[config.mk]
export PLATFORM = asap7
export DESIGN_NAME = coffee_vend_multi
export DESIGN_NICKNAME = d
export VERILOG_FILES = /design/src/rtl/coffee_vend_multi.sv
export SDC_FILE = /design/constraint.sdc
export NUM_CORES = 1
export LEC_CHECK = 0
export ABC_AREA = 1
export BUFFER_PORTS_ARGS = -buffer_cell BUFx2_ASAP7_75t_R
export CAP_MARGIN = 25
export CORE_MARGIN = 2
export CORE_UTILIZATION = 59
export CORNER = WC
export DETAILED_ROUTE_END_ITERATION = 16
export PLACE_DENSITY = 0.92
export SLEW_MARGIN = 20
export SYNTH_ARGS = -nofsm -noshare
export SYNTH_HDL_FRONTEND = slang
export SYNTH_SLANG_ARGS = --single-unit
[constraint.sdc]
# times in ps, capacitances in fF
create_clock -name clk -period 650 [get_ports clk]
set_input_delay 65 -clock clk [delete_from_list [all_inputs] [get_ports clk]]
set_output_delay 65 -clock clk [all_outputs]
set_load 3 [all_outputs]
[src/rtl/coffee_vend_multi.sv]
// Multi-product coin vending controller: credit accumulation, priced
// selection, one-cycle dispense and greedy coin-by-coin change payout.
module coffee_vend_multi #(
  parameter int NUM_PROD = 4,
  parameter int PRICE_W = 8,
  parameter logic [NUM_PROD*PRICE_W-1:0] PRICES =
    {8'd15, 8'd12, 8'd10, 8'd5},
  parameter int MAX_CREDIT = 50,
  localparam int ID_W = $clog2(NUM_PROD)
) (
  input  logic               clk,
  input  logic               reset,
  input  logic               coin_valid,
  input  logic [1:0]         coin_code,
  input  logic               sel_valid,
  input  logic [ID_W-1:0]    sel_id,
  input  logic               cancel,
  input  logic               chg_ready,
  output logic [PRICE_W-1:0] credit,
  output logic [1:0]         state,
  output logic               dispense,
  output logic [ID_W-1:0]    dispense_id,
  output logic               chg_valid,
  output logic [1:0]         chg_coin,
  output logic               coin_reject,
  output logic               sel_err
);

  typedef enum logic [1:0] {
    IDLE     = 2'd0,
    CREDIT   = 2'd1,
    DISPENSE = 2'd2,
    CHANGE   = 2'd3
  } state_t;

  state_t st, st_n;

  logic [PRICE_W-1:0] credit_n;
  logic               disp_n;
  logic [ID_W-1:0]    did_n;
  logic               cv_n;
  logic [1:0]         cc_n;
  logic               rej_n;
  logic               serr_n;

  logic [PRICE_W-1:0] price_tab [NUM_PROD];
  logic [PRICE_W-1:0] price;
  logic [PRICE_W-1:0] left;
  logic [PRICE_W:0]   sum;
  logic               over;
  logic               sel_ok;

  function automatic logic [PRICE_W-1:0] coin_val(input logic [1:0] c);
    unique case (c)
      2'd0:    coin_val = PRICE_W'(1);
      2'd1:    coin_val = PRICE_W'(2);
      2'd2:    coin_val = PRICE_W'(5);
      default: coin_val = PRICE_W'(10);
    endcase
  endfunction

  // Largest coin not exceeding v; the 1-unit coin guarantees exact payout.
  function automatic logic [1:0] pick(input logic [PRICE_W-1:0] v);
    if (v >= PRICE_W'(10))     pick = 2'd3;
    else if (v >= PRICE_W'(5)) pick = 2'd2;
    else if (v >= PRICE_W'(2)) pick = 2'd1;
    else                       pick = 2'd0;
  endfunction

  for (genvar i = 0; i < NUM_PROD; i++) begin : g_price
    assign price_tab[i] = PRICES[i*PRICE_W +: PRICE_W];
  end

  assign sel_ok = {1'b0, sel_id} < (ID_W+1)'(NUM_PROD);
  assign price  = price_tab[sel_id];
  assign sum    = {1'b0, credit} + {1'b0, coin_val(coin_code)};
  assign over   = sum > (PRICE_W+1)'(MAX_CREDIT);
  assign left   = credit - coin_val(chg_coin);
  assign state  = st;

  always_comb begin
    st_n     = st;
    credit_n = credit;
    disp_n   = 1'b0;
    did_n    = '0;
    cv_n     = 1'b0;
    cc_n     = 2'd0;
    rej_n    = 1'b0;
    serr_n   = 1'b0;
    unique case (st)
      IDLE, CREDIT: begin
        rej_n = coin_valid & (cancel | sel_valid | over);
        if (cancel) begin
          if (credit != '0) begin
            st_n = CHANGE;
            cv_n = 1'b1;
            cc_n = pick(credit);
          end else begin
            st_n = IDLE;
          end
        end else if (sel_valid) begin
          if (!sel_ok || credit < price) begin
            serr_n = 1'b1;
          end else begin
            credit_n = credit - price;
            disp_n   = 1'b1;
            did_n    = sel_id;
            st_n     = DISPENSE;
          end
        end else if (coin_valid && !over) begin
          credit_n = sum[PRICE_W-1:0];
          st_n     = CREDIT;
        end
      end
      DISPENSE: begin
        rej_n = coin_valid;
        if (credit != '0) begin
          st_n = CHANGE;
          cv_n = 1'b1;
          cc_n = pick(credit);
        end else begin
          st_n = IDLE;
        end
      end
      default: begin
        rej_n = coin_valid;
        cv_n  = 1'b1;
        cc_n  = chg_coin;
        if (chg_ready) begin
          credit_n = left;
          if (left == '0) begin
            st_n = IDLE;
            cv_n = 1'b0;
            cc_n = 2'd0;
          end else begin
            cc_n = pick(left);
          end
        end
      end
    endcase
  end

  always_ff @(posedge clk or negedge reset) begin
    if (!reset) begin
      st          <= IDLE;
      credit      <= '0;
      dispense    <= 1'b0;
      dispense_id <= '0;
      chg_valid   <= 1'b0;
      chg_coin    <= 2'd0;
      coin_reject <= 1'b0;
      sel_err     <= 1'b0;
    end else begin
      st          <= st_n;
      credit      <= credit_n;
      dispense    <= disp_n;
      dispense_id <= did_n;
      chg_valid   <= cv_n;
      chg_coin    <= cc_n;
      coin_reject <= rej_n;
      sel_err     <= serr_n;
    end
  end

endmodule
==> metrics.log, run 1 <==
[metrics] status: finished clean
[metrics] crit path buf inv count: 2
[metrics] asr flop ratio synth: 100.0%
[metrics] DRT Pass-1 Iters: 4
[metrics] RSZ-0062 raised after global routing: false
[metrics] total chip power: 0.3083 mW
[metrics] time the worst path needs with I/O delays and setup: 619.5 ps
[metrics] first-pass GRT wire length: 943 um
[metrics] Final nets: 312
[metrics] half-perimeter wire length of the detailed placement result: 469.4 um
[metrics] Top delay family on crit path: adder cells
[metrics] net switching power of the design: 0.1583 mW
[metrics] post-route fraction of the period consumed by the critical path: 95.31%
[metrics] Seq/Total Area, Yosys: 23.03%
[metrics] total number of vias: 2,149
[metrics] ratio of cells with drive above 1 in the final layout: 30.41%
[metrics] final hold violation count: 0
[metrics] non-filler instance count after layout: 346
[metrics] initial core utilization: 62.52%
[metrics] transition at the pin with the smallest max-transition slack: 190.1 ps
[metrics] share of total power in combinational logic: 78.2%
[metrics] Chip Height: 11.09 um
[metrics] final sum of negative setup slack: 0 ps
[metrics] standby leakage power: 314.6 nW
[metrics] clock sinks: 18
[metrics] I/O pin cnt: 28
[metrics] maximum clock frequency: 1614 MHz
[metrics] Cell Pwr Density: 9263 nW/um^2
[metrics] number of max-cap violations: 0
[metrics] Port Buffer Count: 27
[metrics] worst setup skew after layout: 5.549 ps
[metrics] worst-case vdd ir drop: 2.159 mV
[metrics] deepest level of the CTS H-tree: 1
[metrics] flip-flop and latch count after synthesis: 18
[metrics] cell with the largest stage delay on the worst path: FAx1_ASAP7_75t_R
[metrics] largest net degree at the start of global routing: 19
[metrics] post-cts sizing count: 0
[metrics] Ant. Diodes: 0
[metrics] detailed-route DRC error count: 0
[metrics] number of warning messages in the yosys log: 1
[metrics] average wire per standard cell: 1.592 um
[metrics] synthesized-area fraction occupied by ao, oa, aoi and oai cells: 28.20%
[metrics] Mapped Cells: 252
[metrics] Initial DRC Count: 63
[metrics] switching fraction of total power: 51.36%
[metrics] number of global-route vias before repair: 2,038
[metrics] cell-by-cell listing of the critical path: INVx11 -> BUFx2 -> FAx1 -> OA211x2 -> AOI21x1 -> NOR2x1 -> AOI21x1
[metrics] crit path kind: register to register
[metrics] DP Cell Count: 341
[metrics] root buf cell: BUFx2_ASAP7_75t_R
[metrics] chip width: 11.09 um
[metrics] dominant combinational cell family by area after synthesis: compound AO/OA/AOI/OAI gates
[metrics] clock insertion delay at the later pin of the skew report: 68 ps
[metrics] adder and majority cell fraction of the synthesized area: 3.445%
[metrics] Die Footprint: 122.9 um^2
[metrics] fraction of synthesized cell area in xor and xnor cells: 5.955%
[metrics] Critical Path Start Type: register
[metrics] area post-placement: 32.75 um^2
[metrics] wire length after detailed routing: 551 um
[metrics] number of clock buffers inserted by TritonCTS: 3
[metrics] count of final max-slew check failures: 0
[metrics] post-synthesis share of cell area spent on and, or, nand and nor gates: 24.90%
[metrics] design area: 33.29 um^2
[metrics] maximum single-stage delay on the critical path: 173 ps
[metrics] Synth Cell Area: 29.63 um^2
[metrics] Core Footprint: 47.39 um^2
[metrics] post-synth cell types: 33
[metrics] most prevalent standard cell on the critical path: AOI21x1_ASAP7_75t_R
[metrics] Worst Path Required: 691 ps
[metrics] Max Buffers Root-to-Sink: 2
[metrics] synthesis-to-finish area growth: 12.35%
[metrics] end-of-flow core utilization: 70.25%
[metrics] ANT nets after route: 0
[metrics] Syn Area/Cell: 0.1176 um^2
[metrics] sequential cell fraction of total power: 16.6%
[metrics] setup violators final: 0
[metrics] internal power contribution: 0.1497 mW
[metrics] std cell rows: 25
[metrics] GR Overflow Total: 0
[metrics] crit path DAT: 661 ps
[metrics] primary flip-flop cell chosen by synthesis mapping: DFFASRHQNx1_ASAP7_75t_R
[metrics] kind of end point of the critical path: register
[metrics] Clock Power Share: 5.2%
[metrics] class of the worst hold path: primary input to async pin
[metrics] overall routing resource usage: 5.732%
[metrics] weighted congestion at the end of routability-driven global placement: 0.5316
[metrics] post-detailed-route via-to-cell ratio: 6.211
[metrics] relative max-transition margin: 40.60%
[metrics] Reg clk slew, reported paths: 52 ps
[metrics] largest fanout of any net on the critical path: 10
[metrics] TritonCTS clock tree: built
[state kept, by name, summed over array words and instances (netlist names)]
register / flops
chg_valid: 1
credit: 8
dispense: 1
state: 2
dispense_id: 2
sel_err: 1
coin_reject: 1
chg_coin: 2
[routing by layer]
metal / part of all wire, % / wire length, um / global-route usage, % / up-vias
M3: 51 / 279 / 11.94 / 116
M2: 36 / 200 / 12.83 / 1163
M5: 2.0 / 11 / 1.240 / 0
M6: 0 / 0 / 0 / 0
M1: - / - / - / 858
M7: 0 / 0 / 0 / -
M4: 11 / 60 / 1.500 / 12
[repair_timing]
action                     4_1_cts  5_1_grt
setup endpoints to repair        0        5
hold buffers                     0        0
setup buffers                    0        1
[kinds of logic (layout without fill, tap and decap cells)]
family                   after synthesis  after routing
XOR/XNOR                              11             11
buffers and inverters                 65             92
adder cells (fa/ha/maj)                5              5
flip-flops                            18             18
AO/OA/AOI/OAI                         74             74
AND/OR/NAND/NOR                       78             78
other                                  1             18
[Yosys cell counts, types with 8 or more instances]
| cell | n | area share [%] |
|---|---|---|
| DFFASRHQNx1_ASAP7_75t_R | 18 | 23 |
| XOR2x2_ASAP7_75t_R | 9 | 4.9 |
| AO21x1_ASAP7_75t_R | 13 | 3.8 |
| OA21x2_ASAP7_75t_R | 8 | 2.8 |
| NAND2x1_ASAP7_75t_R | 15 | 4.4 |
| AND3x1_ASAP7_75t_R | 12 | 3.5 |
| NOR2x1_ASAP7_75t_R | 23 | 6.8 |
| AND2x2_ASAP7_75t_R | 12 | 3.5 |
| OAI21x1_ASAP7_75t_R | 21 | 8.3 |
| AOI21x1_ASAP7_75t_R | 24 | 9.4 |
| INVx1_ASAP7_75t_R | 41 | 6.1 |
| INVx2_ASAP7_75t_R | 8 | 1.6 |
[power by group through the flow]
stage	sequential [mW]	clock (mW)	combinational (mW)
finish	0.0511	0.0161	0.241
global route	0.0521	0.0170	0.255
CTS	0.0515	0.0162	0.240
detailed placement	0.0523	0	0.239
global placement	0.0519	0	0.236
floorplan	0.0428	0	0.226
[worst paths after layout]
kind | slack [ps] | startpoint | to | cells after the start
max reg2reg | 30 | credit[2] | state[1] | 7
max | 30 | credit[2] | state[1] | 7
max in group asynchronous | 613 | reset | chg_valid | 1
min reg2reg | 118 | state[0] | state[0] | 3
min in group clk | 25 | sel_id[1] | dispense_id[1] | 2
min | 2 | reset | credit[5] | 1
[final cells by class]
| type | instances | area [um^2] |
|---|---|---|
| multi-input cells | 168 | 18.52 |
| fillers | 259 | 14.10 |
| flip-flops and latches | 18 | 6.823 |
| repair buffers | 36 | 2.697 |
| inverters | 52 | 2.610 |
| well taps | 50 | 1.458 |
| tie cells | 18 | 0.7873 |
| clock buffers | 4 | 0.3937 |
[cells in the final DEF (no fill, tap or decap), types with 8 or more instances in the layout]
cell,count
INVx1_ASAP7_75t_R,41
BUFx2_ASAP7_75t_R,38
AOI21x1_ASAP7_75t_R,24
NOR2x1_ASAP7_75t_R,23
OAI21x1_ASAP7_75t_R,21
DFFASRHQNx1_ASAP7_75t_R,18
TIEHIx1_ASAP7_75t_R,18
NAND2x1_ASAP7_75t_R,15
AO21x1_ASAP7_75t_R,13
AND3x1_ASAP7_75t_R,12
AND2x2_ASAP7_75t_R,12
XOR2x2_ASAP7_75t_R,9
INVx2_ASAP7_75t_R,8
OA21x2_ASAP7_75t_R,8
[through the flow]
stage / worst slack [ps] / hold WS, ps
after floorplan: 40.46 / 36.75
after global placement: 25.13 / 88.91
after detailed placement: 9.411 / 89.85
after CTS: 11.89 / 2.637
after global routing: 2.556 / 1.249
final: 30.48 / 2.005
No activity file was read; power rests on OpenSTA's default activity.
==> run 2: changes to the inputs <==
==> constraint.sdc (replaced) <==
# times in ps, capacitances in fF
create_clock -name clk -period 650 [get_ports clk]
set_input_delay 32.5 -clock clk [delete_from_list [all_inputs] [get_ports clk]]
set_output_delay 32.5 -clock clk [all_outputs]
set_load 3 [all_outputs]
==> run 2 against run 1 <==
Compared with the run above:
- non-clock buffer count grew 3
- die area unchanged
- via count is 2.9% higher
- register-to-register slack barely moved
- final cell count grew 0.58%
- clock power down 27%
- first-iteration DRC count grew 17%
- global-route usage rose by 0.20 points
- largest cell class unchanged
- critical endpoint is now credit[4]
==> metrics.log, run 2 (same netlist as run 1, synthesis figures left out) <==
[metrics] cell-by-cell listing of the critical path: AOI21x1 -> FAx1 -> INVx1 -> FAx1 -> OR3x1 -> AND3x1 -> INVx1 -> AOI21x1 -> AOI21x1 -> NOR2x2 -> INVx2 -> NAND2x1 -> OAI21x1
[metrics] TritonCTS clock tree: built
[metrics] global routing M4 resource utilization: 1.370%
[metrics] Top delay family on crit path: simple AND/OR/NAND/NOR gates
[metrics] kind of end point of the critical path: register
[metrics] crit path buf inv count: 3
[metrics] wire length after detailed routing: 570 um
[metrics] DP Cell Count: 339
[metrics] Critical Path Start Type: register
[metrics] largest net degree at the start of global routing: 19
[metrics] final hold violation count: 0
[metrics] Port Buffer Count: 27
[metrics] half-perimeter wire length of the detailed placement result: 484.5 um
[metrics] standby leakage power: 312.8 nW
[metrics] average wire per standard cell: 1.638 um
[metrics] GR Overflow Total: 0
[metrics] DR WL M4: 65 um
[metrics] first-pass GRT wire length: 971 um
[metrics] flip-flop count of the largest register, all copies and words added: 8
[metrics] overall routing resource usage: 5.935%
[metrics] initial core utilization: 62.52%
[metrics] ratio of cells with drive above 1 in the final layout: 30.87%
[metrics] Ant. Diodes: 0
[metrics] status: finished clean
[metrics] chip width: 11.09 um
[metrics] DRT Pass-1 Iters: 4
[metrics] Core Footprint: 47.39 um^2
[metrics] number of max-cap violations: 0
[metrics] Chip Height: 11.09 um
[metrics] most prevalent standard cell on the critical path: AOI21x1_ASAP7_75t_R
[metrics] root buf cell: BUFx2_ASAP7_75t_R
[metrics] register with the most flip-flops: credit
[metrics] M2 track utilization from global routing: 12.97%
[metrics] Final nets: 315
[metrics] clock sinks: 18
[metrics] class of the worst hold path: primary input to async pin
[metrics] std cell rows: 25
[metrics] Worst Path Required: 691 ps
[metrics] Reg clk slew, reported paths: 50 ps
[metrics] Cell Pwr Density: 9111 nW/um^2
[metrics] time the worst path needs with I/O delays and setup: 620.8 ps
[metrics] clock insertion delay at the later pin of the skew report: 68 ps
[metrics] transition at the pin with the smallest max-transition slack: 194.6 ps
[metrics] Die Footprint: 122.9 um^2
[metrics] final critical-path setup slack: 29.17 ps
[metrics] cell with the largest stage delay on the worst path: DFFASRHQNx1_ASAP7_75t_R
[metrics] relative max-transition margin: 39.20%
[metrics] worst setup skew after layout: 6.512 ps
[metrics] number of clock buffers inserted by TritonCTS: 3
[metrics] weighted congestion at the end of routability-driven global placement: 0.5294
[metrics] non-filler instance count after layout: 348
[metrics] Max Buffers Root-to-Sink: 2
[metrics] area post-placement: 32.60 um^2
[metrics] crit path DAT: 662 ps
[metrics] WL M2: 200 um
[metrics] detailed-route DRC error count: 0
[metrics] smallest hold slack: 12.54 ps
[metrics] largest fanout of any net on the critical path: 12
[metrics] count of final max-slew check failures: 0
[metrics] number of global-route vias before repair: 2,070
[metrics] ANT nets after route: 0
[metrics] total number of vias: 2,212
[metrics] worst-case vdd ir drop: 1.809 mV
[metrics] area of the multi-input gates: 18.52 um^2
[metrics] I/O pin cnt: 28
[metrics] synthesis-to-finish area growth: 12.30%
[metrics] global-route layer with the greatest usage: M2
[metrics] post-route fraction of the period consumed by the critical path: 95.51%
[metrics] design area: 33.27 um^2
[metrics] post-detailed-route via-to-cell ratio: 6.356
[metrics] deepest level of the CTS H-tree: 1
[metrics] crit path kind: register to register
[metrics] # fillers: 253
[metrics] Storage cell area: 6.823 um^2
[metrics] M3 capacity usage during global routing: 12.76%
[metrics] maximum single-stage delay on the critical path: 114 ps
[metrics] setup violators final: 0
[metrics] worst setup timing slack at the placement stage: 25.63 ps
[metrics] maximum clock frequency: 1611 MHz
[metrics] detailed-routed wire length on M3: 291 um
[metrics] Initial DRC Count: 74
[metrics] top library cells by usage in the layout, fill and taps aside: 41 x INVx1_ASAP7_75t_R, 41 x BUFx2_ASAP7_75t_R, 24 x AOI21x1_ASAP7_75t_R
==> run 2: cell count changes in the layout (fill, tap and decap cells not counted) <==
cell / previous run / this run
BUFx2_ASAP7_75t_R: 38 / 41
BUFx3_ASAP7_75t_R: 0 / 1
BUFx6f_ASAP7_75t_R: 1 / 0
BUFx8_ASAP7_75t_R: 1 / 0
==> run 2: final timing paths <==
path	from	endpoint	slack, ps	depth (start not counted)
setup / recovery	credit[0]	credit[4]	29	13
hold / removal	reset	credit[2]	13	3
setup reg to reg	credit[0]	credit[4]	29	13
hold reg to reg	state[0]	state[0]	116	3
max in group asynchronous	reset	credit[0]	596	3
min in group clk	sel_id[1]	dispense_id[1]	23	3
==> run 2: repair_timing <==
action	in CTS	in global routing
endpoints found under the setup margin	0	3
gates resized for setup	0	0
hold buffers	5	0
hold endpoints to repair	21	0
setup buffers	0	1
==> run 2: routing by layer <==
| layer | share of wire, % | vias to the layer above |
|---|---|---|
| M4 | 11 | 19 |
| M5 | 2.3 | 0 |
| M3 | 51 | 145 |
| M1 | - | 863 |
| M6 | 0 | 0 |
| M2 | 35 | 1185 |
| M7 | 0 | - |
==> run 2: cell type report <==
type	count	share of cell area, %
Sequential cell	18	20.51
Timing Repair Buffer	39	8.589
Clock buffer	3	0.6573
Tap cell	50	4.382
Inverter	52	7.844
Multi-Input combinational cell	168	55.65
Tie cell	18	2.366
==> run 2: per-stage QoR <==
stage,utilization [%],setup TNS [ps],power (mW)
final,70.22,0,0.3031
after global routing,70.22,-0.3140,0.3182
after CTS,70.03,0,0.3031
after detailed placement,68.80,0,0.2913
after global placement,68.80,0,0.2868
after floorplan,-,0,0.2693
==> run 2: power breakdown <==
group | leakage (nW) | internal [mW] | total [mW] | switching (mW)
Sequential | 43.6 | 0.0364 | 0.0508 | 0.0143
Clock | 2.83 | 0.00374 | 0.0118 | 0.00805
Combinational | 266 | 0.104 | 0.241 | 0.136
Total | 313 | 0.144 | 0.303 | 0.158
==> run 2: worst reg2reg max path, stage delays in order, from the launching register on <==
cell and delay (ps):
DFFASRHQNx1_ASAP7_75t_R 114, AOI21x1_ASAP7_75t_R 47, FAx1_ASAP7_75t_R 40, INVx1_ASAP7_75t_R 28, FAx1_ASAP7_75t_R 43, OR3x1_ASAP7_75t_R 65, AND3x1_ASAP7_75t_R 37, INVx1_ASAP7_75t_R 20
AOI21x1_ASAP7_75t_R 21, AOI21x1_ASAP7_75t_R 35, NOR2x2_ASAP7_75t_R 56, INVx2_ASAP7_75t_R 49, NAND2x1_ASAP7_75t_R 26, OAI21x1_ASAP7_75t_R 15
==> run 3: changes to the inputs <==
Settings changed: ABC_AREA 1 to default, CORE_UTILIZATION 59 to 58.
==> run 3 against run 2 <==
Compared with the run above:
- global-route usage is essentially flat
- first-iteration DRC count shrank 14%
- sequential share of layout area grew 1.6 points
- setup slack lost 26 ps
- routed wire length shrank 4.4%
- area after synthesis shrank 12%
- critical endpoint unchanged
- largest power group unchanged
==> metrics.log, run 3 <==
[metrics] chip width: 10.71 um
[metrics] design area: 30.84 um^2
[metrics] deepest level of the CTS H-tree: 1
[metrics] WL M2: 186 um
[metrics] detailed-routed wire length on M3: 268 um
[metrics] number of warning messages in the yosys log: 1
[metrics] primary flip-flop cell chosen by synthesis mapping: DFFASRHQNx1_ASAP7_75t_R
[metrics] asr flop ratio synth: 100.0%
[metrics] TritonCTS clock tree: built
[metrics] final critical-path setup slack: 3.389 ps
[metrics] synthesis-to-finish area growth: 18.22%
[metrics] Initial DRC Count: 64
[metrics] commonest non-fill, non-tap cell in the layout: BUFx2_ASAP7_75t_R
[metrics] average wire per standard cell: 1.752 um
[metrics] fraction of synthesized cell area taken by the top area cell type: 26.16%
[metrics] Syn Area/Cell: 0.1242 um^2
[metrics] relative max-transition margin: 40.09%
[metrics] worst setup timing slack at the placement stage: 7.874 ps
[metrics] Ant. Diodes: 0
[metrics] Cell Pwr Density: 9287 nW/um^2
[metrics] status: finished clean
[metrics] global routing M4 resource utilization: 1.289%
[metrics] number of clock buffers inserted by TritonCTS: 3
[metrics] I/O pin cnt: 28
[metrics] cell-by-cell listing of the critical path: AND2x4 -> NOR2x2 -> FAx1 -> INVx1 -> FAx1 -> OR3x1 -> AND3x1 -> AND3x1 -> NOR3x1 -> AOI211x1 -> OA211x2 -> XNOR2x2
[metrics] clock sinks: 18
[metrics] ranking of synthesized cells by instance count: 24 x INVx1_ASAP7_75t_R, 22 x AO21x1_ASAP7_75t_R, 19 x AND2x2_ASAP7_75t_R
[metrics] GR Overflow Total: 0
[metrics] top library cells by usage in the layout, fill and taps aside: 49 x BUFx2_ASAP7_75t_R, 24 x INVx1_ASAP7_75t_R, 22 x AO21x1_ASAP7_75t_R
[metrics] weighted congestion at the end of routability-driven global placement: 0.5087
[metrics] Storage cell area: 6.823 um^2
[metrics] post-synth cell types: 39
[metrics] half-perimeter wire length of the detailed placement result: 437.1 um
[metrics] setup violators final: 0
[metrics] ratio of cells with drive above 1 in the final layout: 41.06%
[metrics] detailed-route DRC error count: 0
[metrics] M3 capacity usage during global routing: 11.90%
[metrics] clock insertion delay at the later pin of the skew report: 68 ps
[metrics] crit path DAT: 690 ps
[metrics] first-pass GRT wire length: 873 um
[metrics] Reg clk slew, reported paths: 51 ps
[metrics] Port Buffer Count: 27
[metrics] cell type with the highest aggregate area in the netlist: DFFASRHQNx1_ASAP7_75t_R
[metrics] kind of end point of the critical path: register
[metrics] cell with the largest stage delay on the worst path: DFFASRHQNx1_ASAP7_75t_R
[metrics] top post-synthesis cells by area: DFFASRHQNx1_ASAP7_75t_R 26%, AO21x1_ASAP7_75t_R 7.4%, XNOR2x2_ASAP7_75t_R 6.8%
[metrics] post-route fraction of the period consumed by the critical path: 99.48%
[metrics] maximum clock frequency: 1547 MHz
[metrics] DRT Pass-1 Iters: 3
[metrics] Seq/Total Area, Yosys: 26.16%
[metrics] class of the worst hold path: primary input to register
[metrics] initial core utilization: 60.60%
[metrics] post-detailed-route via-to-cell ratio: 6.572
[metrics] Worst Path Required: 694 ps
[metrics] Chip Height: 10.71 um
[metrics] Final nets: 279
[metrics] area post-placement: 29.87 um^2
[metrics] DR WL M4: 73 um
[metrics] total number of vias: 2,044
[metrics] Synth Cell Area: 26.08 um^2
[metrics] register with the most flip-flops: credit
[metrics] final hold violation count: 0
[metrics] global-route layer with the greatest usage: M2
[metrics] M2 track utilization from global routing: 13.61%
[metrics] area of the multi-input gates: 16.58 um^2
[metrics] number of global-route vias before repair: 1,831
[metrics] worst setup skew after layout: 6.557 ps
[metrics] overall routing resource usage: 5.936%
[metrics] wire length after detailed routing: 545 um
[metrics] Die Footprint: 114.6 um^2
[metrics] maximum single-stage delay on the critical path: 111 ps
[metrics] # fillers: 216
[metrics] number of max-cap violations: 0
[metrics] worst-case vdd ir drop: 1.955 mV
[metrics] final sum of negative setup slack: 0 ps
[metrics] root buf cell: BUFx2_ASAP7_75t_R
[metrics] transition at the pin with the smallest max-transition slack: 191.7 ps
[metrics] Mapped Cells: 210
[metrics] ANT nets after route: 0
[metrics] crit path kind: register to register
[metrics] most frequently used cell type in the post-synthesis netlist: INVx1_ASAP7_75t_R
[metrics] time the worst path needs with I/O delays and setup: 646.6 ps
[metrics] RSZ-0062 raised after global routing: true
[metrics] count of final max-slew check failures: 0
[metrics] std cell rows: 24
[metrics] smallest hold slack: 6.759 ps
[metrics] Critical Path Start Type: register
[metrics] Core Footprint: 43.04 um^2
[metrics] largest fanout of any net on the critical path: 7
[metrics] largest net degree at the start of global routing: 19
[metrics] Max Buffers Root-to-Sink: 2
[metrics] flip-flop and latch count after synthesis: 18
[metrics] flip-flop count of the largest register, all copies and words added: 8
[metrics] standby leakage power: 290.5 nW
-- run 3: cell count changes after synthesis, moves of 4 or more --
cell,before,now
INVx2_ASAP7_75t_R,8,3
AOI21x1_ASAP7_75t_R,24,4
AO21x1_ASAP7_75t_R,13,22
AO32x1_ASAP7_75t_R,1,5
XOR2x2_ASAP7_75t_R,9,2
OAI21x1_ASAP7_75t_R,21,6
XNOR2x2_ASAP7_75t_R,2,11
BUFx2_ASAP7_75t_R,6,10
NAND2x1_ASAP7_75t_R,15,7
NOR2x1_ASAP7_75t_R,23,10
AND2x2_ASAP7_75t_R,12,19
AND3x1_ASAP7_75t_R,12,16
INVx1_ASAP7_75t_R,41,24
-- run 3: where the power goes --
part	internal, mW	switching, mW
clock network	0.00775	0.00816
registers	0.0395	0.0186
logic	0.107	0.105
total	0.154	0.132
-- run 3: cell families (layout without fill, tap and decap cells) --
| group | after synthesis | after routing | share of synthesized area, % |
|---|---|---|---|
| AND/OR/NAND/NOR | 68 | 68 | 24.20 |
| AO/OA/AOI/OAI | 60 | 60 | 26.33 |
| buffers and inverters | 44 | 80 | 10.56 |
| flip-flops | 18 | 18 | 26.16 |
| XOR/XNOR | 14 | 14 | 8.664 |
| adder cells (fa/ha/maj) | 5 | 5 | 3.913 |
| other | 1 | 18 | 0.1677 |
-- run 3: per-stage QoR --
| stage | instances | utilization (%) | power, mW |
|---|---|---|---|
| after floorplan | 227 | - | 0.2415 |
| final | 311 | 71.65 | 0.2864 |
| after detailed placement | 300 | 69.41 | 0.2677 |
| after global placement | 300 | 69.41 | 0.2651 |
| after global routing | 311 | 71.65 | 0.2977 |
| after CTS | 309 | 71.17 | 0.2840 |
-- run 3: repair_timing --
item | CTS | global route
setup buffers | 0 | 2
setup endpoints to repair | 1 | 8
hold buffers | 5 | 0
gates resized for setup | 0 | 1
hold endpoints to repair | 21 | 0
pin swaps | 2 | 3
-- run 3: critical path: cells and delay by family, from the launching register on --
| kind | cells | cell delay [ps] |
|---|---|---|
| and+or+nand+nor | 6 | 209 |
| AOI/OAI and AO/OA | 2 | 152 |
| DFF | 1 | 111 |
| adders and majority gates | 2 | 79 |
| xor gates and xnor gates | 1 | 45 |
| buffers and inverters | 1 | 27 |
-- run 3: cell type report --
type                            count  share of cell area, %
Timing Repair Buffer               47                  11.16
Multi-Input combinational cell    147                  53.76
Clock buffer                        4                  1.277
Inverter                           29                  4.586
Tap cell                           48                  4.539
Sequential cell                    18                  22.13
Tie cell                           18                  2.553
-- run 3: worst paths after layout --
kind,start,endpoint,slack (ps),cells past startpoint
max,credit[0],credit[4],3,12
min reg2reg,state[0],chg_coin[0],113,2
min in group asynchronous,reset,dispense_id[1],18,3
min,cancel,dispense,7,3
max reg2reg,credit[0],credit[4],3,12
max in group asynchronous,reset,sel_err,596,3
-- run 3: routing by layer --
| layer | vias up | share of wire [%] |
|---|---|---|
| M4 | 17 | 13 |
| M3 | 156 | 49 |
| M2 | 1083 | 34 |
| M6 | 0 | 0 |
| M1 | 788 | - |
| M7 | - | 0 |
| M5 | 0 | 2.9 |
